**src/rtl/rtc_set_core.sv**
```systemverilog
// Real-time-clock core: tick prescaler, HH:MM:SS counter and set-mode FSM in one block.
// Outputs the time, the field being edited and a blink phase for the display driver.
module rtc_set_core #(
  parameter int CLK_FREQ_HZ = 100_000_000,
  parameter int TICK_HZ     = 1,
  parameter int BLINK_DIV   = 25_000_000,
  parameter int HOURS_MAX   = 24
) (
  input  logic       clk_100MHz_i,
  input  logic       reset_i,
  input  logic       increment_i,
  input  logic       decrement_i,
  input  logic       config_i,
  output logic [5:0] seconds_o,
  output logic [5:0] minutes_o,
  output logic [4:0] hours_o,
  output logic [1:0] mode_o,
  output logic       blink_o,
  output logic       tick_o
);

  localparam int PRESC = CLK_FREQ_HZ / TICK_HZ;
  localparam int PW    = $clog2(PRESC);
  localparam int BW    = (BLINK_DIV > 1) ? $clog2(BLINK_DIV) : 1;

  localparam logic [PW-1:0] PRESC_LAST = PW'(PRESC - 1);
  localparam logic [BW-1:0] BLINK_LAST = BW'(BLINK_DIV - 1);
  localparam logic [5:0]    MS_LAST    = 6'd59;
  localparam logic [4:0]    HR_LAST    = 5'(HOURS_MAX - 1);

  typedef enum logic [1:0] {
    RUN   = 2'd0,
    SET_H = 2'd1,
    SET_M = 2'd2,
    SET_S = 2'd3
  } mode_e;

  function automatic logic [5:0] inc6(input logic [5:0] v, input logic [5:0] last);
    if (v >= last) begin
      return 6'd0;
    end else begin
      return v + 6'd1;
    end
  endfunction

  function automatic logic [5:0] dec6(input logic [5:0] v, input logic [5:0] last);
    if ((v == 6'd0) || (v > last)) begin
      return last;
    end else begin
      return v - 6'd1;
    end
  endfunction

  function automatic logic [4:0] inc5(input logic [4:0] v, input logic [4:0] last);
    if (v >= last) begin
      return 5'd0;
    end else begin
      return v + 5'd1;
    end
  endfunction

  function automatic logic [4:0] dec5(input logic [4:0] v, input logic [4:0] last);
    if ((v == 5'd0) || (v > last)) begin
      return last;
    end else begin
      return v - 5'd1;
    end
  endfunction

  logic          inc_q, dec_q, cfg_q;
  mode_e         mode_q, mode_d;
  logic [PW-1:0] presc_q, presc_d;
  logic [5:0]    sec_q, sec_d, min_q, min_d;
  logic [4:0]    hr_q, hr_d;
  logic [BW-1:0] blink_cnt_q, blink_cnt_d;
  logic          phase_q, phase_d;
  logic          blink_q, blink_d;
  logic          tick_q;

  logic inc_ev_s, dec_ev_s, cfg_ev_s;
  logic edit_inc_s, edit_dec_s;
  logic run_s, tick_s, entering_set_s;

  // Rising-edge events; config overrides edits and opposing edits cancel.
  always_comb begin
    inc_ev_s   = increment_i & ~inc_q;
    dec_ev_s   = decrement_i & ~dec_q;
    cfg_ev_s   = config_i & ~cfg_q;
    edit_inc_s = inc_ev_s & ~dec_ev_s & ~cfg_ev_s;
    edit_dec_s = dec_ev_s & ~inc_ev_s & ~cfg_ev_s;
  end

  // Set-mode sequencing driven by config events.
  always_comb begin
    mode_d = mode_q;
    if (cfg_ev_s) begin
      case (mode_q)
        RUN:     mode_d = SET_H;
        SET_H:   mode_d = SET_M;
        SET_M:   mode_d = SET_S;
        SET_S:   mode_d = RUN;
        default: mode_d = RUN;
      endcase
    end else begin
      mode_d = mode_q;
    end
  end

  // Prescaler only counts while staying in RUN, so a new RUN period starts from zero.
  always_comb begin
    run_s  = (mode_q == RUN) && (mode_d == RUN);
    tick_s = run_s && (presc_q == PRESC_LAST);
    if (!run_s) begin
      presc_d = '0;
    end else if (tick_s) begin
      presc_d = '0;
    end else begin
      presc_d = presc_q + PW'(1'b1);
    end
  end

  // Time update: cascaded carry on tick, or single-field edit in a set mode.
  always_comb begin
    sec_d = sec_q;
    min_d = min_q;
    hr_d  = hr_q;
    if (tick_s) begin
      sec_d = inc6(sec_q, MS_LAST);
      if (sec_q == MS_LAST) begin
        min_d = inc6(min_q, MS_LAST);
        if (min_q == MS_LAST) begin
          hr_d = inc5(hr_q, HR_LAST);
        end else begin
          hr_d = hr_q;
        end
      end else begin
        min_d = min_q;
      end
    end else begin
      case (mode_q)
        SET_H: begin
          if (edit_inc_s) begin
            hr_d = inc5(hr_q, HR_LAST);
          end else if (edit_dec_s) begin
            hr_d = dec5(hr_q, HR_LAST);
          end else begin
            hr_d = hr_q;
          end
        end
        SET_M: begin
          if (edit_inc_s) begin
            min_d = inc6(min_q, MS_LAST);
          end else if (edit_dec_s) begin
            min_d = dec6(min_q, MS_LAST);
          end else begin
            min_d = min_q;
          end
        end
        SET_S: begin
          if (edit_inc_s) begin
            sec_d = inc6(sec_q, MS_LAST);
          end else if (edit_dec_s) begin
            sec_d = dec6(sec_q, MS_LAST);
          end else begin
            sec_d = sec_q;
          end
        end
        default: begin
          sec_d = sec_q;
        end
      endcase
    end
  end

  // Blink divider restarts visible whenever a new field is selected for editing.
  always_comb begin
    entering_set_s = cfg_ev_s && (mode_d != RUN);
    if (entering_set_s) begin
      blink_cnt_d = '0;
      phase_d     = 1'b1;
    end else if (blink_cnt_q == BLINK_LAST) begin
      blink_cnt_d = '0;
      phase_d     = ~phase_q;
    end else begin
      blink_cnt_d = blink_cnt_q + BW'(1'b1);
      phase_d     = phase_q;
    end
    if (mode_d == RUN) begin
      blink_d = 1'b1;
    end else begin
      blink_d = phase_d;
    end
  end

  // State registers with synchronous reset.
  always_ff @(posedge clk_100MHz_i) begin
    if (reset_i) begin
      inc_q       <= 1'b0;
      dec_q       <= 1'b0;
      cfg_q       <= 1'b0;
      mode_q      <= RUN;
      presc_q     <= '0;
      sec_q       <= 6'd0;
      min_q       <= 6'd0;
      hr_q        <= 5'd0;
      blink_cnt_q <= '0;
      phase_q     <= 1'b1;
      blink_q     <= 1'b1;
      tick_q      <= 1'b0;
    end else begin
      inc_q       <= increment_i;
      dec_q       <= decrement_i;
      cfg_q       <= config_i;
      mode_q      <= mode_d;
      presc_q     <= presc_d;
      sec_q       <= sec_d;
      min_q       <= min_d;
      hr_q        <= hr_d;
      blink_cnt_q <= blink_cnt_d;
      phase_q     <= phase_d;
      blink_q     <= blink_d;
      tick_q      <= tick_s;
    end
  end

  assign seconds_o = sec_q;
  assign minutes_o = min_q;
  assign hours_o   = hr_q;
  assign mode_o    = mode_q;
  assign blink_o   = blink_q;
  assign tick_o    = tick_q;

endmodule

```
**config.mk**
```make
export PLATFORM = asap7
export DESIGN_NAME = rtc_set_core
export DESIGN_NICKNAME = d
export VERILOG_FILES = /design/src/rtl/rtc_set_core.sv
export SDC_FILE = /design/constraint.sdc
export NUM_CORES = 1
export LEC_CHECK = 0
export BUFFER_PORTS_ARGS = -buffer_cell BUFx2_ASAP7_75t_R
export CAP_MARGIN = 15
export CORE_AREA = 1.5 1.5 13.8 14
export CORNER = BC
export DETAILED_ROUTE_END_ITERATION = 8
export DIE_AREA = 0 0 15.3 15.5
export PLACE_DENSITY = 0.57
export SKIP_LAST_GASP = 1
export SYNTH_ARGS = -nofsm -noshare
export SYNTH_HDL_FRONTEND = slang
export SYNTH_SLANG_ARGS = --single-unit
```
**constraint.sdc**
```tcl
# times in ps, capacitances in fF
create_clock -name clk_100MHz_i -period 440 [get_ports clk_100MHz_i]
set_clock_uncertainty 20 [all_clocks]
set_input_delay 44 -clock clk_100MHz_i [delete_from_list [all_inputs] [get_ports clk_100MHz_i]]
set_output_delay 44 -clock clk_100MHz_i [all_outputs]
set_load 2 [all_outputs]
```
**asap7_excerpts/config.mk**
```make
# Some lines of asap7/config.mk
# A value set with ?= is a default, which the design's own settings replace.
export DONT_USE_CELLS          = *x1p*_ASAP7* *xp*_ASAP7*
export DONT_USE_CELLS          += SDF* ICG*
export PLACE_DENSITY ?= 0.60
export MIN_ROUTING_LAYER       ?= M2
export MIN_CLK_ROUTING_LAYER   ?= M4
export MAX_ROUTING_LAYER       ?= M7
```
**asap7_excerpts/tech.lef**
```lef
# Some lines of asap7/lef/asap7_tech_1x_201209.lef
LAYER M2
  TYPE ROUTING ;
  DIRECTION HORIZONTAL ;
  WIDTH 0.018 ;
  PITCH 0.045 0.036 ;
END M2
LAYER M3
  TYPE ROUTING ;
  DIRECTION VERTICAL ;
  PITCH 0.036 ;
  WIDTH 0.018 ;
END M3
LAYER M4
  TYPE ROUTING ;
  DIRECTION HORIZONTAL ;
  PITCH 0.048 ;
  WIDTH 0.024 ;
END M4
LAYER M5
  TYPE ROUTING ;
  DIRECTION VERTICAL ;
  PITCH 0.048 ;
  WIDTH 0.024 ;
END M5
LAYER M6
  TYPE ROUTING ;
  DIRECTION HORIZONTAL ;
  PITCH 0.064 ;
  WIDTH 0.032 ;
END M6
LAYER M7
  TYPE ROUTING ;
  DIRECTION VERTICAL ;
  PITCH 0.064 ;
  WIDTH 0.032 ;
  TYPE ROUTING ;
  DIRECTION VERTICAL ;
END M7
# Some lines of asap7/lef/asap7sc7p5t_28_R_1x_220121a.lef
SITE asap7sc7p5t
  CLASS CORE ;
  SIZE 0.054 BY 0.270 ;
END asap7sc7p5t
```
**asap7_excerpts/setRC.tcl**
```tcl
# Some lines of asap7/setRC.tcl
# Resistance in kohm and capacitance in fF, per um of wire. Final timing uses extracted values instead.
set_layer_rc -layer M2 -resistance 4.62311E-02 -capacitance 1.84542E-01
set_layer_rc -layer M3 -resistance 3.63251E-02 -capacitance 1.53955E-01
set_layer_rc -layer M4 -resistance 2.03083E-02 -capacitance 1.89434E-01
set_layer_rc -layer M5 -resistance 1.93005E-02 -capacitance 1.71593E-01
set_layer_rc -layer M6 -resistance 1.18619E-02 -capacitance 1.76146E-01
set_layer_rc -layer M7 -resistance 1.25311E-02 -capacitance 1.47030E-01
set_wire_rc -signal -resistance 3.23151E-02 -capacitance 1.73323E-01
set_wire_rc -clock -resistance 5.13971E-02 -capacitance 1.44549E-01
```
**asap7_excerpts/cells.lib**
```liberty
/* Excerpt of the cell library that the flow read, with its values unchanged. It holds, for a
   selection of cell families, the type with the most instances after synthesis (run 1). It also
   covers part of the worst setup path after synthesis (run 1). Delay tables are given for some arcs
   of that path, cut to the rows and columns near its slews and loads. Further tables are examples,
   with their first few index points only. All files have the units and conditions of the first.
   Other cells, attributes and tables are omitted. */
/* asap7/lib/NLDM/asap7sc7p5t_SIMPLE_RVT_FF_nldm_211120.lib.gz */
library (asap7sc7p5t_SIMPLE_RVT_FF_nldm_250407) {
  delay_model : table_lookup;
  capacitive_load_unit (1,ff);
  leakage_power_unit : "1pW";
  time_unit : "1ps";
  voltage_unit : "1V";
  nom_temperature : 0;
  nom_voltage : 0.77;
  operating_conditions (FF_0.77_0) {
    process : 1;
    temperature : 0;
    voltage : 0.77;
  }
  lu_table_template (delay_template_7x7) {
    variable_1 : input_net_transition;
    variable_2 : total_output_net_capacitance;
  }
  cell (AND2x2_ASAP7_75t_R) {
    area : 0.08748;
    pin (Y) {
      direction : output;
      function : "(A * B)";
      timing () {
        related_pin : "B";
        timing_sense : positive_unate;
        timing_type : combinational;
        cell_rise (delay_template_7x7) {
          index_1 ("5, 10");
          index_2 ("1.44, 2.88");
          values ( \
            "14.5526, 17.064", \
            "16.0074, 18.5079" \
          );
        }
      }
    }
    pin (A) {
      direction : input;
      capacitance : 0.565527;
    }
    pin (B) {
      direction : input;
      capacitance : 0.577011;
    }
  }
  cell (AND3x1_ASAP7_75t_R) {
    area : 0.08748;
    cell_leakage_power : 64.4823;
    leakage_power () {
      value : 64.4823;
    }
    pin (Y) {
      direction : output;
      function : "(A * B * C)";
    }
    pin (A) {
      direction : input;
      capacitance : 0.653322;
    }
    pin (B) {
      direction : input;
      capacitance : 0.612447;
    }
    pin (C) {
      direction : input;
      capacitance : 0.645417;
    }
  }
  cell (NAND2x1_ASAP7_75t_R) {
    area : 0.08748;
    cell_leakage_power : 73.0228;
    leakage_power () {
      value : 73.0228;
    }
    pin (Y) {
      direction : output;
      function : "(!A) + (!B)";
    }
    pin (A) {
      direction : input;
      capacitance : 1.07898;
    }
    pin (B) {
      direction : input;
      capacitance : 1.08055;
    }
  }
  cell (OR4x1_ASAP7_75t_R) {
    area : 0.10206;
    pin (Y) {
      direction : output;
      function : "(A) + (B) + (C) + (D)";
      timing () {
        related_pin : "D";
        timing_sense : positive_unate;
        timing_type : combinational;
        cell_fall (delay_template_7x7) {
          index_1 ("5, 10, 20, 40");
          index_2 ("1.44, 2.88, 5.76");
          values ( \
            "28.3551, 33.0621, 40.9857", \
            "29.148, 33.85, 41.7729", \
            "30.6621, 35.3639, 43.2724", \
            "33.0999, 37.8695, 45.8455" \
          );
        }
      }
    }
    pin (A) {
      direction : input;
      capacitance : 0.65693;
    }
    pin (B) {
      direction : input;
      capacitance : 0.613645;
    }
    pin (C) {
      direction : input;
      capacitance : 0.612334;
    }
    pin (D) {
      direction : input;
      capacitance : 0.630443;
    }
  }
  cell (OR5x1_ASAP7_75t_R) {
    area : 0.11664;
    pin (Y) {
      direction : output;
      function : "(A) + (B) + (C) + (D) + (E)";
      timing () {
        related_pin : "A";
        timing_sense : positive_unate;
        timing_type : combinational;
        cell_fall (delay_template_7x7) {
          index_1 ("10, 20, 40");
          index_2 ("1.44, 2.88, 5.76");
          values ( \
            "29.002, 34.1527, 42.6577", \
            "31.511, 36.6507, 45.1517", \
            "36.5633, 41.723, 50.2192" \
          );
        }
      }
    }
    pin (A) {
      direction : input;
      capacitance : 0.56734;
    }
    pin (B) {
      direction : input;
      capacitance : 0.522478;
    }
    pin (C) {
      direction : input;
      capacitance : 0.520474;
    }
    pin (D) {
      direction : input;
      capacitance : 0.52088;
    }
    pin (E) {
      direction : input;
      capacitance : 0.561649;
    }
  }
  cell (XOR2x2_ASAP7_75t_R) {
    area : 0.16038;
    pin (Y) {
      direction : output;
      function : "(A * !B) + (!A * B)";
      timing () {
        related_pin : "B";
        timing_sense : non_unate;
        timing_type : combinational;
        cell_rise (delay_template_7x7) {
          index_1 ("10, 20");
          index_2 ("1.44, 2.88, 5.76");
          values ( \
            "25.3921, 28.0178, 32.4869", \
            "28.3523, 30.9757, 35.4471" \
          );
        }
      }
    }
    pin (A) {
      direction : input;
      capacitance : 0.995826;
    }
    pin (B) {
      direction : input;
      capacitance : 1.08174;
    }
  }
}
/* asap7/lib/NLDM/asap7sc7p5t_SEQ_RVT_FF_nldm_220123.lib */
library (asap7sc7p5t_SEQ_RVT_FF_nldm_220123) {
  lu_table_template (delay_template_7x7) {
    variable_1 : input_net_transition;
    variable_2 : total_output_net_capacitance;
  }
  power_lut_template (passive_power_template_7x1) {
    variable_1 : input_transition_time;
  }
  cell (DFFHQNx1_ASAP7_75t_R) {
    area : 0.2916;
    leakage_power () {
      value : 150.698;
    }
    pin (QN) {
      direction : output;
      function : "IQN";
      timing () {
        related_pin : "CLK";
        timing_sense : non_unate;
        timing_type : rising_edge;
        cell_fall (delay_template_7x7) {
          index_1 ("5, 10, 20");
          index_2 ("1.44, 2.88, 5.76");
          values ( \
            "35.789, 41.5655, 50.4255", \
            "37.3171, 43.095, 51.954", \
            "40.0331, 45.8049, 54.6668" \
          );
        }
      }
    }
    pin (CLK) {
      direction : input;
      capacitance : 0.52201;
      internal_power () {
        when : "(!D * !QN)";
        fall_power (passive_power_template_7x1) {
          index_1 ("5, 10, 20");
          values ( \
            "0.729938, 0.724046, 0.718802" \
          );
        }
      }
    }
    pin (D) {
      direction : input;
      capacitance : 0.62135;
    }
    ff (IQN,IQNN) {
      clocked_on : "CLK";
      next_state : "!D";
    }
  }
}
```
-- After elaboration in Yosys (flattened, before gate mapping)
Index checks and enable logic that the tools add are counted.
- $add $sub $neg: 8
- order comparisons: 6
- equal/unequal tests: 9
- multiplexer cells: 25
- bitwise logic cells: 15
- reduce and logical (&&, ||, !) cells: 22
- operator list (operator ; count):
    2-to-1 mux 6 bit ; 13
    2-to-1 mux 5 bit ; 8
    adder 27 x 1 -> 27 bit (second input constant) ; 1
    == test 27 bit (second input constant) ; 1
    adder 25 x 1 -> 25 bit (second input constant) ; 1
    == test 25 bit (second input constant) ; 1
    adder 6 x 1 -> 6 bit (second input constant) ; 2
    == test 6 bit (second input constant) ; 2
    >= comparator 6 bit (second input constant) ; 2
    > comparator 6 bit (second input constant) ; 2
    logical NOT 6 bit ; 2
    subtractor 6 x 1 -> 6 bit (second input constant) ; 2
    NOT 1 bit ; 8
    case mux 2 bit (4 select lines) ; 1
    nonzero test 2 bit ; 4
    AND 1 bit ; 7
    OR reduction 3 bit ; 2
    adder 5 x 1 -> 5 bit (second input constant) ; 1
    >= comparator 5 bit (second input constant) ; 1
    > comparator 5 bit (second input constant) ; 1
    logical NOT 5 bit ; 1
    subtractor 5 x 1 -> 5 bit (second input constant) ; 1
    == test 2 bit (second input constant) ; 2
    logical NOT 2 bit ; 2
    other kinds (11) ; 17
- bits in registers: 77
- input bits: 5
- output and inout port bits: 21
- logic and storage cells: 97

-- Longest topological paths before layout
Gate-level depths: netlist (run 1).
- depth after elaboration: 9
- mapped depth: 10
- gate-level depth less buffers: 7

-- Least setup slack after synthesis (run 1)
OpenSTA, ideal clock, no wires.
- path kind: register to register
- from: reg blink_cnt_q[0]
- to: reg blink_cnt_q[24]
- setup time: 15.0 ps
- data arrival time: 266.0 ps
- required time: 405.0 ps
- path slack: 138.9 ps
- stages on the path, launching flop included: 8
- buffers on the path: 0
- period minus slack after synthesis: 301.1 ps
- cell sequence: DFFHQNx1 -> OR5x1 -> OR5x1 -> OR4x1 -> OR3x1 -> OR4x1 -> XOR2x2 -> AND2x2
- longest elaborated chain between the ends: 2
- elaborated cells between the ends (all ways): 3
- those cells by class: add/sub: 1; eq/ne: 1; reduce/logical: 1
- ends and longest elaborated chain (what ; RTL line ; source):
    from (decl) ; 75 ; logic [BW-1:0] blink_cnt_q, blink_cnt_d;
    from (signal assigned) ; 219 ; blink_cnt_q <= blink_cnt_d;
    parallel branches: the longest is 2 deep, another holds adder 25 x 1 -> 25 bit ; -- ;
Parallel ways; which one is timed is not known.
A chain may end at the register's enable or synchronous reset.

-- Final worst setup path (run 1)
- from: reg presc_q[0]
- to: reg sec_q[1], in the netlist seconds_o[1]
- longest elaborated chain between the ends: 4
- elaborated cells between the ends (all ways): 6
- those cells by class: eq/ne: 1; mux: 1; reduce/logical: 4
- ends and longest elaborated chain (what ; RTL line ; source):
    from (decl) ; 72 ; logic [PW-1:0] presc_q, presc_d;
    from (signal assigned) ; 215 ; presc_q <= presc_d;
    == test 27 bit * ; 112 ; tick_s = run_s && (presc_q == PRESC_LAST);
    logical AND 1 bit * ; 112 ;
    nonzero test 3 bit (no source line) or nonzero test 2 bit (tied branches) ; -- ;
    AND reduction 2 bit (no source line) ; -- ;
    to (signal assigned) ; 203 ; sec_q <= 6'd0;
    to (signal assigned) ; 216 ; sec_q <= sec_d;
    to (decl) ; 73 ; logic [5:0] sec_q, sec_d, min_q, min_d;
Every way passes the cells marked *; elsewhere a longest branch is shown, timed or not.

-- Use of the excerpt's cells after synthesis (run 1)
- cells by type (cell type ; count ; area (µm²)):
    DFFHQNx1 ; 77 ; 22.453
    AND3x1 ; 63 ; 5.511
    NAND2x1 ; 49 ; 4.287
    AND2x2 ; 23 ; 2.012
    OR4x1 ; 20 ; 2.041
    OR5x1 ; 10 ; 1.166
    XOR2x2 ; 7 ; 1.123
    other types (20) ; 220 ; 20.208
    all cells ; 469 ; 58.801

-- Worst setup path after synthesis (run 1), arc by arc
OpenSTA, ideal clock, no wires.
- path kind: register to register
- clock arrival at the launching flip-flop: 0.0 ps
- arc by arc (cell type ; arc ; edge in and out ; input slew (ps) ; load capacitance (fF) ; cell delay (ps)):
    DFFHQNx1 ; CLK to QN ; rise to fall ; 0.0 ; 3.99 ; 43.5
    OR5x1 ; A to Y ; fall to fall ; 30.0 ; 4.09 ; 42.7
    OR5x1 ; C to Y ; fall to fall ; 28.5 ; 2.88 ; 42.2
    OR4x1 ; D to Y ; fall to fall ; 22.8 ; 3.55 ; 37.5
    OR3x1 ; C to Y ; fall to fall ; 24.0 ; 2.88 ; 29.7
    OR4x1 ; D to Y ; fall to fall ; 19.2 ; 1.71 ; 31.4
    XOR2x2 ; B to Y ; fall to rise ; 15.2 ; 0.58 ; 25.4
    AND2x2 ; B to Y ; rise to rise ; 6.5 ; 0.62 ; 13.6
- data arrival time: 266.0 ps
- required time: 405.0 ps
- path slack: 138.9 ps

==> metrics.md, run 1 <==
| Metric | Value |
|---|---|
| Crit path time final | `323.0 ps` |
| Per-cell routed wire length | `1.761 microns` |
| Post-synth top flop | `DFFHQNx1` |
| Worst hold slack | `3.310 ps` |
| CTS Buf Count | `9` |
| Leakage | `41.38 nW` |
| Max rail drop VDD | `1.555 mV` |
| Max Buffers Root-to-Sink | `2` |
| Cell family with most CP delay | `simple AND/OR/NAND/NOR gates` |
| Setup bufs post-CTS | `0` |
| Die width | `15.30 microns` |
| Worst Path Arrival | `339 ps` |
| Vias in the first global route | `3,807` |
| M3 routed WL | `488 microns` |
| Sequential element share of the synthesized area | `38.18%` |
| Mean post-synth cell area | `0.1254 sq um` |
| Reg clk slew, reported paths | `16 ps` |
| Antenna-violating nets left | `0` |
| M2 WL | `450 microns` |
| Sequential Power Share | `54.9%` |
| CTS H-tree depth | `3` |
| Crit path kind | `reg2reg` |
| Placed wire-length estimate | `729.3 microns` |
| I/O pin cnt | `26` |
| CTS root buf | `BUFx4` |
| Asr flop ratio synth | `0%` |
| Initial DRC count | `77` |
| Vias/cell | `6.935` |
| Total clock sinks | `77` |
| Slowest stage delay, CP | `50 ps` |
| Gpl congestion | `0.5300` |
| Slew @ Worst Pin | `117.2 ps` |
| Int Pwr | `0.3810 mW` |
| Net Sw Frac | `23.38%` |
| Outcome | `completed` |
| Max Slew Vio Count | `0` |
| Psw | `0.1163 mW` |
| Post-Route WL | `1.032 mm` |
| DR pass1 iterations | `4` |
| Starting Density | `39.48%` |
| Final period util | `73.41%` |
| Share of layout cells above drive strength 1 | `29.03%` |
| Later-pin clock latency in the skew report | `47 ps` |
| Die Span Y | `15.50 microns` |
| Core Region | `148.9 sq um` |
| Netlist Area Pre-Place | `58.80 sq um` |
| Global-route wire length before repair | `1.738 mm` |
| Startpoint Class | `flop` |
| Vias | `4,064` |
| Crit path required time | `456 ps` |
| Final setup vio count | `0` |
| GRT Total Usage | `5.507%` |
| Fmax | `3096 MHz` |
| CP bufs+invs | `1` |
| Pwr dens | `7773 mW/mm^2` |
| Critical path depth | `8` |
| Syn-to-layout area delta | `8.803%` |
| Mapped Cells | `469` |
| Die ar. | `237.2 sq um` |
| Distinct cell type count after synthesis | `27` |
| Syn_nets | `474` |
| Commonest non-fill, non-tap cell in the layout | `DFFHQNx1` |
| Setup tns final | `0 ps` |
| Critical path capture point type | `flop` |
| Max transition margin | `63.38%` |
| R2R cell count | `8` |
| Final hold viol count | `0` |
| Clock Power Share | `36.5%` |
| Logic pwr share | `8.6%` |
| Max-cap viol count | `0` |
| Row Count | `45` |
| WHS Path Cells | `3` |
| # hold bufs at CTS | `5` |
| DR WL M4 | `70 microns` |
| Min-Delay Path Class | `in2reg` |
| GRT overflow | `0` |
| Ys Warns | `1` |
| #FFs+latches synth | `77` |
| RSZ-0062 raised after global routing | `no` |
| Slowest cell on crit path | `DFFHQNx1` |
| Commonest non-fill, non-tap cells in the layout | `DFFHQNx1, AND3x1, NAND2x1` |
| IO Port Bufs | `25` |
| Final nets | `498` |
| CTS tree | `built` |
| # diodes | `0` |
| CP Cell Sequence | `OR5x1 > OR4x1 > OR4x1 > BUFx3 > AND2x2 > OR5x1 > AND5x1 > AOI21x1` |
| Crit-path max FO | `15` |
| CTS resizes | `0` |
| Largest net degree at the start of global routing | `25` |
| # DRC | `0` |
worst min-delay path: cells and delay by family:
family	cells	cell delay, ps
simple gates	1	14
buf+inv	2	24
cell families after synthesis:
logic type	count (synthesis)	synth area share (%)
flops	77	38.18
xor+xnor	17	4.637
compound gates	78	14.60
buf+inv	55	5.281
simple gates	242	37.29
routing by layer:
| layer | part of all wire [%] | GRT usage, % |
|---|---|---|
| M7 | 0 | 0 |
| M6 | 0 | 0 |
| M3 | 47 | 10.21 |
| M4 | 6.8 | 2.204 |
| M5 | 2.1 | 1.849 |
| M2 | 44 | 12.73 |
cells in the mapped netlist (all sizes together) (13+ instances only):
| cell type | instances | area [sq um] |
|---|---|---|
| AND2 | 24 | 2.158 |
| AND3 | 63 | 5.511 |
| AO21 | 20 | 1.750 |
| BUF | 20 | 1.575 |
| DFFHQN | 77 | 22.45 |
| INV | 35 | 1.531 |
| NAND2 | 49 | 4.287 |
| NOR2 | 13 | 1.137 |
| OA21 | 21 | 2.143 |
| OR2 | 24 | 2.100 |
| OR3 | 32 | 2.799 |
| OR4 | 20 | 2.041 |
metrics by stage:
| stage | setup WS [ps] | instances | power [mW] | util (%) | cell area (sq um) |
|---|---|---|---|---|---|
| global placement | 128.4 | 566 | 0.3241 | 41.53 | 61.85 |
| finish | 117.0 | 586 | 0.4973 | 42.96 | 63.98 |
| detailed placement | 124.1 | 566 | 0.3244 | 41.53 | 61.85 |
| CTS | 119.9 | 585 | 0.5000 | 42.91 | 63.90 |
| global route | 106.7 | 586 | 0.5098 | 42.96 | 63.98 |
| floorplan | 138.9 | 469 | 0.3195 | - | 58.80 |
sequential cells by signal, summed over array words and instances, names as in the netlist:
register / flops
phase_q: 1
hours_o: 5
blink_cnt_q: 25
dec_q: 1
tick_o: 1
inc_q: 1
seconds_o: 6
presc_q: 27
cfg_q: 1
blink_o: 1
mode_o: 2
minutes_o: 6
worst paths after layout:
check        slack (ps)            to         from
min                   3         cfg_q     config_i
min reg2reg          26   presc_q[16]  presc_q[16]
max                 117  seconds_o[1]   presc_q[0]
max reg2reg         117  seconds_o[1]   presc_q[0]
final cells by class:
cell class	count	area, sq um
fill	759	84.96
multi-input combinational	337	33.24
sequential	77	22.45
tap	90	2.624
timing repair buffer	33	2.435
clock buffer	14	1.691
inverter	35	1.531
power groups by stage:
stage               clock, mW  sequential, mW  combinational [mW]
floorplan                   0           0.280              0.0391
global placement            0           0.282              0.0417
detailed placement          0           0.282              0.0419
CTS                     0.184           0.273              0.0430
global route            0.192           0.273              0.0451
finish                  0.181           0.273              0.0430
No activity file was read; power rests on OpenSTA's default activity.
==> run 2, diff against run 1 <==
- clock period: 440 -> 311 ps (I/O delays scaled with it)
==> metrics.md, run 2 (synthesis gave the netlist of run 1 again) <==
| Metric | Value |
|---|---|
| CTS tree | `built` |
| Final nets | `522 (+4.8%)` |
| Slowest stage delay, CP | `46 ps (-4 ps)` |
| Antenna-violating nets left | `0 (unchanged)` |
| M4 usage | `2.423% (+0.22 points)` |
| Pwr dens | `10,470 mW/mm^2 (+35%)` |
| Placed wire-length estimate | `762.1 microns (+4.5%)` |
| GRT Total Usage | `5.540% (+0.033 points)` |
| Outcome | `completed` |
| CTS root buf | `BUFx4` |
| Initial DRC count | `103 (+34%)` |
| Final hold viol count | `0 (unchanged)` |
| WHS Path Cells | `5 (+2)` |
| Reg2Reg Setup Slack | `13 ps (-104 ps)` |
| Syn-to-layout area delta | `12.20%` |
| Setup bufs post-CTS | `0 (unchanged)` |
| Hold EP | `mode_o[0]` |
| Number of fill cells in the layout | `794 (+4.6%)` |
| CP Cell Sequence | `OR4x1 > OR5x1 > OR4x1 > BUFx6f > OA21x2 > OR5x1 > AND3x1 > AOI21x1` |
| CTS Buf Count | `9 (unchanged)` |
| Die ar. | `237.2 sq um (unchanged)` |
| Vias in the first global route | `3,879 (+1.9%)` |
| Slowest cell on crit path | `OR4x1` |
| # diodes | `0 (unchanged)` |
| DR pass1 iterations | `4 (unchanged)` |
| Top flop regs | `presc_q: 27 flops, blink_cnt_q: 25 flops` |
| Vias/cell | `6.753 (-2.6%)` |
| Setup tns final | `0 ps (unchanged)` |
| FF-to-FF End | `minutes_o[1]` |
| Die Span Y | `15.50 microns (unchanged)` |
| Largest net degree at the start of global routing | `25 (unchanged)` |
| Die width | `15.30 microns (unchanged)` |
| Reg clk slew, reported paths | `17 ps (about the same)` |
| Finished Layout Cells | `612 (+4.4%)` |
| Max-cap viol count | `0 (unchanged)` |
| M2 usage | `12.49% (-0.24 points)` |
| Commonest non-fill, non-tap cells in the layout | `DFFHQNx1, AND3x1, NAND2x1` |
| Share of layout cells above drive strength 1 | `32.57% (+3.5 points)` |
| Crit path time final | `297.9 ps (-25.07 ps)` |
| Worst Path Arrival | `316 ps (-23 ps)` |
| Commonest non-fill, non-tap cell in the layout | `DFFHQNx1` |
| Later-pin clock latency in the skew report | `47 ps (about the same)` |
| Starting Density | `39.48% (unchanged)` |
| Slew @ Worst Pin | `70.06 ps (-47.14 ps)` |
| Max transition margin | `78.11% (+15 points)` |
| Max rail drop VDD | `2.454 mV (+58%)` |
| Sequential cell area | `22.45 sq um (unchanged)` |
| Fmax | `3357 MHz (+8.4%)` |
| Largest Register | `presc_q` |
| # DRC | `0 (unchanged)` |
| Critical path capture point type | `flop` |
| Max reg flops | `27 (unchanged)` |
| RSZ-0062 raised after global routing | `no` |
| Global-route wire length before repair | `1.741 mm (+0.17%)` |
| IO Port Bufs | `25 (unchanged)` |
| Row Count | `45 (unchanged)` |
| Max Buffers Root-to-Sink | `2 (unchanged)` |
| Final period util | `95.80% (+22 points)` |
| Leakage | `43.93 nW (+6.2%)` |
| Post-Route WL | `1.054 mm (+2.1%)` |
| R2R cell count | `8 (unchanged)` |
| Final setup vio count | `0 (unchanged)` |
| Crit path kind | `reg2reg` |
| Gpl congestion | `0.5036 (-5.0%)` |
| CTS resizes | `0 (unchanged)` |
| Cell family with most CP delay | `simple AND/OR/NAND/NOR gates` |
| Min-Delay Path Class | `in2reg` |
| HP Start | `config_i` |
| Per-cell routed wire length | `1.722 microns (-2.2%)` |
| CTS H-tree depth | `3 (unchanged)` |
| CP bufs+invs | `1 (unchanged)` |
| Vias | `4,133 (+1.7%)` |
| Total clock sinks | `77 (unchanged)` |
| Placed Cells | `585 (+3.4%)` |
| I/O pin cnt | `26 (unchanged)` |
| Core Region | `148.9 sq um (unchanged)` |
| Multi-input gate area | `33.24 sq um (unchanged)` |
| Pwr Total | `0.6911 mW (+39%)` |
| GR M3 Demand/Resource | `10.63% (+0.41 points)` |
| Crit path required time | `329 ps (-127 ps)` |
| Startpoint Class | `flop` |
| # hold bufs at CTS | `11 (+6)` |
| GR peak layer | `M2` |
| GRT overflow | `0 (unchanged)` |
| R2R Path Start | `presc_q[20]` |
| Max Slew Vio Count | `0 (unchanged)` |
| Crit-path max FO | `8 (-7)` |
## run 2: final cells by class
class	instances	share of cell area, %
Tap cell	90	3.978
Sequential cell	77	34.03
Clock buffer	16	2.431
Inverter	35	2.320
Multi-Input combinational cell	337	50.39
Timing Repair Buffer	57	6.851
## run 2: tightest hold or removal path, delay by kind of cell
family        cells  cell delay (ps)
buf+inv           2               24
simple gates      3               26
## run 2: where the power goes
| part | leakage [nW] | internal (mW) | total, mW | switching (mW) |
|---|---|---|---|---|
| registers | 12.6 | 0.378 | 0.384 | 0.00571 |
| logic | 30.2 | 0.0341 | 0.0690 | 0.0349 |
| clock network | 1.16 | 0.112 | 0.238 | 0.126 |
## run 2: metal layers
metal | wire length (microns) | vias to the layer above | part of all wire (%)
M2 | 449 | 2237 | 43
M1 | - | 1732 | -
M6 | 0 | 0 | 0
M3 | 506 | 143 | 48
M7 | 0 | - | 0
M4 | 81 | 21 | 7.7
M5 | 16 | 0 | 1.5
## run 2: how the worst max path moves through the flow
stage / startpoint / end / slack (ps) / cells after the start
6_report: presc_q[20] / minutes_o[1] / 13 / 8
5_1_grt: presc_q[20] / minutes_o[1] / 6 / 8
4_1_cts: presc_q[20] / minutes_o[1] / 13 / 8
3_5_place_dp: presc_q[20] / minutes_o[1] / 15 / 8
3_3_place_gp: presc_q[20] / minutes_o[1] / 18 / 8
2_1_floorplan: blink_cnt_q[0] / blink_cnt_q[24] / 10 / 7
## run 2: stage by stage
stage               hold slack (ps)  util, %  cell area (sq um)  worst slack, ps
floorplan                     14.06        -              58.80            9.930
global placement              24.84    42.68              63.57            18.42
detailed placement            25.19    42.68              63.57            15.47
CTS                           1.780    44.30              65.97            12.98
global route                  1.788    44.30              65.97            5.791
finish                        2.011    44.30              65.97            13.07
==> run 3, diff against run 2 <==
- CTS_CLUSTER_DIAMETER: not set -> 30
- PLACE_DENSITY: 0.57 -> not set
==> metrics.md, run 3 (synthesis gave the netlist of run 1 again) <==
| Metric | Value |
|---|---|
| R2R cell count | `8 (unchanged)` |
| Final Util | `43.71% (-0.59 points)` |
| Sequential Power Share | `59.1% (+3.5 points)` |
| Largest Register | `presc_q` |
| Share of layout cells above drive strength 1 | `31.52% (-1.0 points)` |
| Crit path kind | `reg2reg` |
| Largest net degree at the start of global routing | `25 (unchanged)` |
| Min-Delay Path Class | `in2reg` |
| Psw | `0.1572 mW (-5.7%)` |
| Logic pwr share | `10.5% (+0.5 points)` |
| Dpl cell area | `63.16 sq um (-0.64%)` |
| Reg2Reg Setup Slack | `8 ps (-5 ps)` |
| RSZ-0062 raised after global routing | `no` |
| Post-route cell area | `65.10 sq um (-1.3%)` |
| Syn-to-layout area delta | `10.71%` |
| Later-pin clock latency in the skew report | `47 ps (about the same)` |
| Clock Power Share | `30.5% (-4.0 points)` |
| GRT Total Usage | `5.512% (-0.028 points)` |
| Most common cell on crit path | `OR4x1` |
| Vias | `4,220 (+2.1%)` |
| Vias/cell | `6.987 (+3.5%)` |
| Slew @ Worst Pin | `69.36 ps (-0.7004 ps)` |
| Max transition margin | `78.33% (+0.22 points)` |
| Die width | `15.30 microns (unchanged)` |
| IO Port Bufs | `25 (unchanged)` |
| Crit-path max FO | `15 (+7)` |
| Crit path time final | `302.8 ps (+4.915 ps)` |
| Max Slew Vio Count | `0 (unchanged)` |
| CTS Buf Count | `9 (unchanged)` |
| Die ar. | `237.2 sq um (unchanged)` |
| Global-route wire length before repair | `1.747 mm (+0.34%)` |
| Slowest cell on crit path | `OR5x1` |
| HP Start | `config_i` |
| Max-cap viol count | `0 (unchanged)` |
| Antenna-violating nets left | `0 (unchanged)` |
| Hold EP | `cfg_q` |
| Final setup vio count | `0 (unchanged)` |
| Crit path required time | `325 ps (-3 ps)` |
| GRT overflow | `0 (unchanged)` |
| M2 WL | `439 microns (-2.2%)` |
| Int Pwr | `0.4933 mW (-5.9%)` |
| Max Buffers Root-to-Sink | `2 (unchanged)` |
| Vias in the first global route | `3,855 (-0.62%)` |
| CTS tree | `built` |
| R2R Path Start | `presc_q[3]` |
| FF-to-FF End | `minutes_o[2]` |
| Top flop regs | `presc_q: 27 flops, blink_cnt_q: 25 flops` |
| # diodes | `0 (unchanged)` |
| Starting Density | `39.48% (unchanged)` |
| Max rail drop VDD | `2.223 mV (-9.4%)` |
| Fmax | `3302 MHz (-1.6%)` |
| CTS root buf | `BUFx4` |
| Setup tns final | `0 ps (unchanged)` |
| Net Sw Frac | `24.17% (+0.041 points)` |
| Die Span Y | `15.50 microns (unchanged)` |
| Startpoint Class | `flop` |
| Core Region | `148.9 sq um (unchanged)` |
| Reg clk slew, reported paths | `16 ps (about the same)` |
| Per-cell routed wire length | `1.738 microns (+0.94%)` |
| Final nets | `518 (-0.77%)` |
| Worst Path Arrival | `317 ps (+2 ps)` |
| Max reg flops | `27 (unchanged)` |
| Placed wire-length estimate | `759.7 microns (-0.31%)` |
| CP Cell Sequence | `OR5x1 > OR4x1 > OR4x1 > BUFx3 > AND2x4 > OR4x1 > OA211x2 > AOI211x1` |
| Post-Route WL | `1.050 mm (-0.38%)` |
| Row Count | `45 (unchanged)` |
| Final hold viol count | `0 (unchanged)` |
| Commonest non-fill, non-tap cells in the layout | `DFFHQNx1, AND3x1, NAND2x1` |
| Commonest non-fill, non-tap cell in the layout | `DFFHQNx1` |
| WHS Path Cells | `4 (-1)` |
| Setup bufs post-CTS | `0 (unchanged)` |
| Outcome | `completed` |
| M3 routed WL | `508 microns (+0.40%)` |
| Final period util | `97.38% (+1.6 points)` |
| Pwr dens | `9993 mW/mm^2 (-4.6%)` |
| CTS H-tree depth | `3 (unchanged)` |
| Initial DRC count | `54 (-48%)` |
| # DRC | `0 (unchanged)` |
| Gpl congestion | `0.5094 (+1.2%)` |
| DR WL M4 | `78 microns (-3.7%)` |
| Slowest stage delay, CP | `49 ps (+3 ps)` |
| DR pass1 iterations | `4 (unchanged)` |
| Total clock sinks | `77 (unchanged)` |
| I/O pin cnt | `26 (unchanged)` |
| Leakage | `42.98 nW (-2.2%)` |
| Critical path capture point type | `flop` |
run 3: changes by cell type in the layout (fill, tap and decap cells not counted):
cell / delta
BUFx4f: -4
BUFx3: -3
BUFx6f: -1
run 3: cell type report:
type / instances / area, sq um
flip-flops and latches: 77 / 22.45
multi-input cells: 337 / 33.24
fillers: 760 / 83.84
clock buffers: 12 / 1.137
well taps: 90 / 2.624
inverters: 35 / 1.531
repair buffers: 53 / 4.112
run 3: worst max-delay path by stage:
stage	startpoint	endpoint	slack, ps
final	presc_q[3]	minutes_o[2]	8
after global routing	presc_q[2]	minutes_o[2]	1
after CTS	presc_q[3]	minutes_o[2]	8
after detailed placement	presc_q[2]	minutes_o[2]	12
after global placement	presc_q[2]	minutes_o[2]	16
after floorplan	blink_cnt_q[0]	blink_cnt_q[24]	10
run 3: routing by layer:
metal / vias up / part of all wire, % / GRT usage, %
M3: 183 / 48 / 10.71
M7: - / 0 / 0
M2: 2291 / 42 / 12.44
M1: 1720 / - / -
M4: 26 / 7.4 / 2.002
M5: 0 / 2.2 / 1.713
M6: 0 / 0 / 0
run 3: repair_timing:
action / in CTS / in global routing
endpoints found under the hold margin: 14 / 1
hold buffers: 10 / 1
resized for setup: 0 / 0
run 3: worst max-delay path: cells and delay by family, from the launching register on:
kind / cells / cell delay, ps
flip-flops: 1 / 43
buffers and inverters: 1 / 24
AND/OR/NAND/NOR: 5 / 163
AO/OA/AOI/OAI: 2 / 37
run 3: through the flow:
step                      std cells  total power, mW  setup WS [ps]  hold slack (ps)
after floorplan                 469           0.4521          9.930            14.06
after global routing            604           0.6675          1.112            1.393
after detailed placement        581           0.4629          11.93            25.42
after global placement          581           0.4626          16.04            24.95
final                           604           0.6506          8.157            3.032
after CTS                       603           0.6546          7.868          0.05256
run 3: power by group through the flow:
| stage | logic [mW] | registers [mW] | clock network (mW) |
|---|---|---|---|
| after detailed placement | 0.0653 | 0.398 | 0 |
| after CTS | 0.0682 | 0.384 | 0.202 |
| after global placement | 0.0649 | 0.398 | 0 |
| after floorplan | 0.0553 | 0.397 | 0 |
| after global routing | 0.0712 | 0.384 | 0.212 |
| final | 0.0680 | 0.384 | 0.198 |
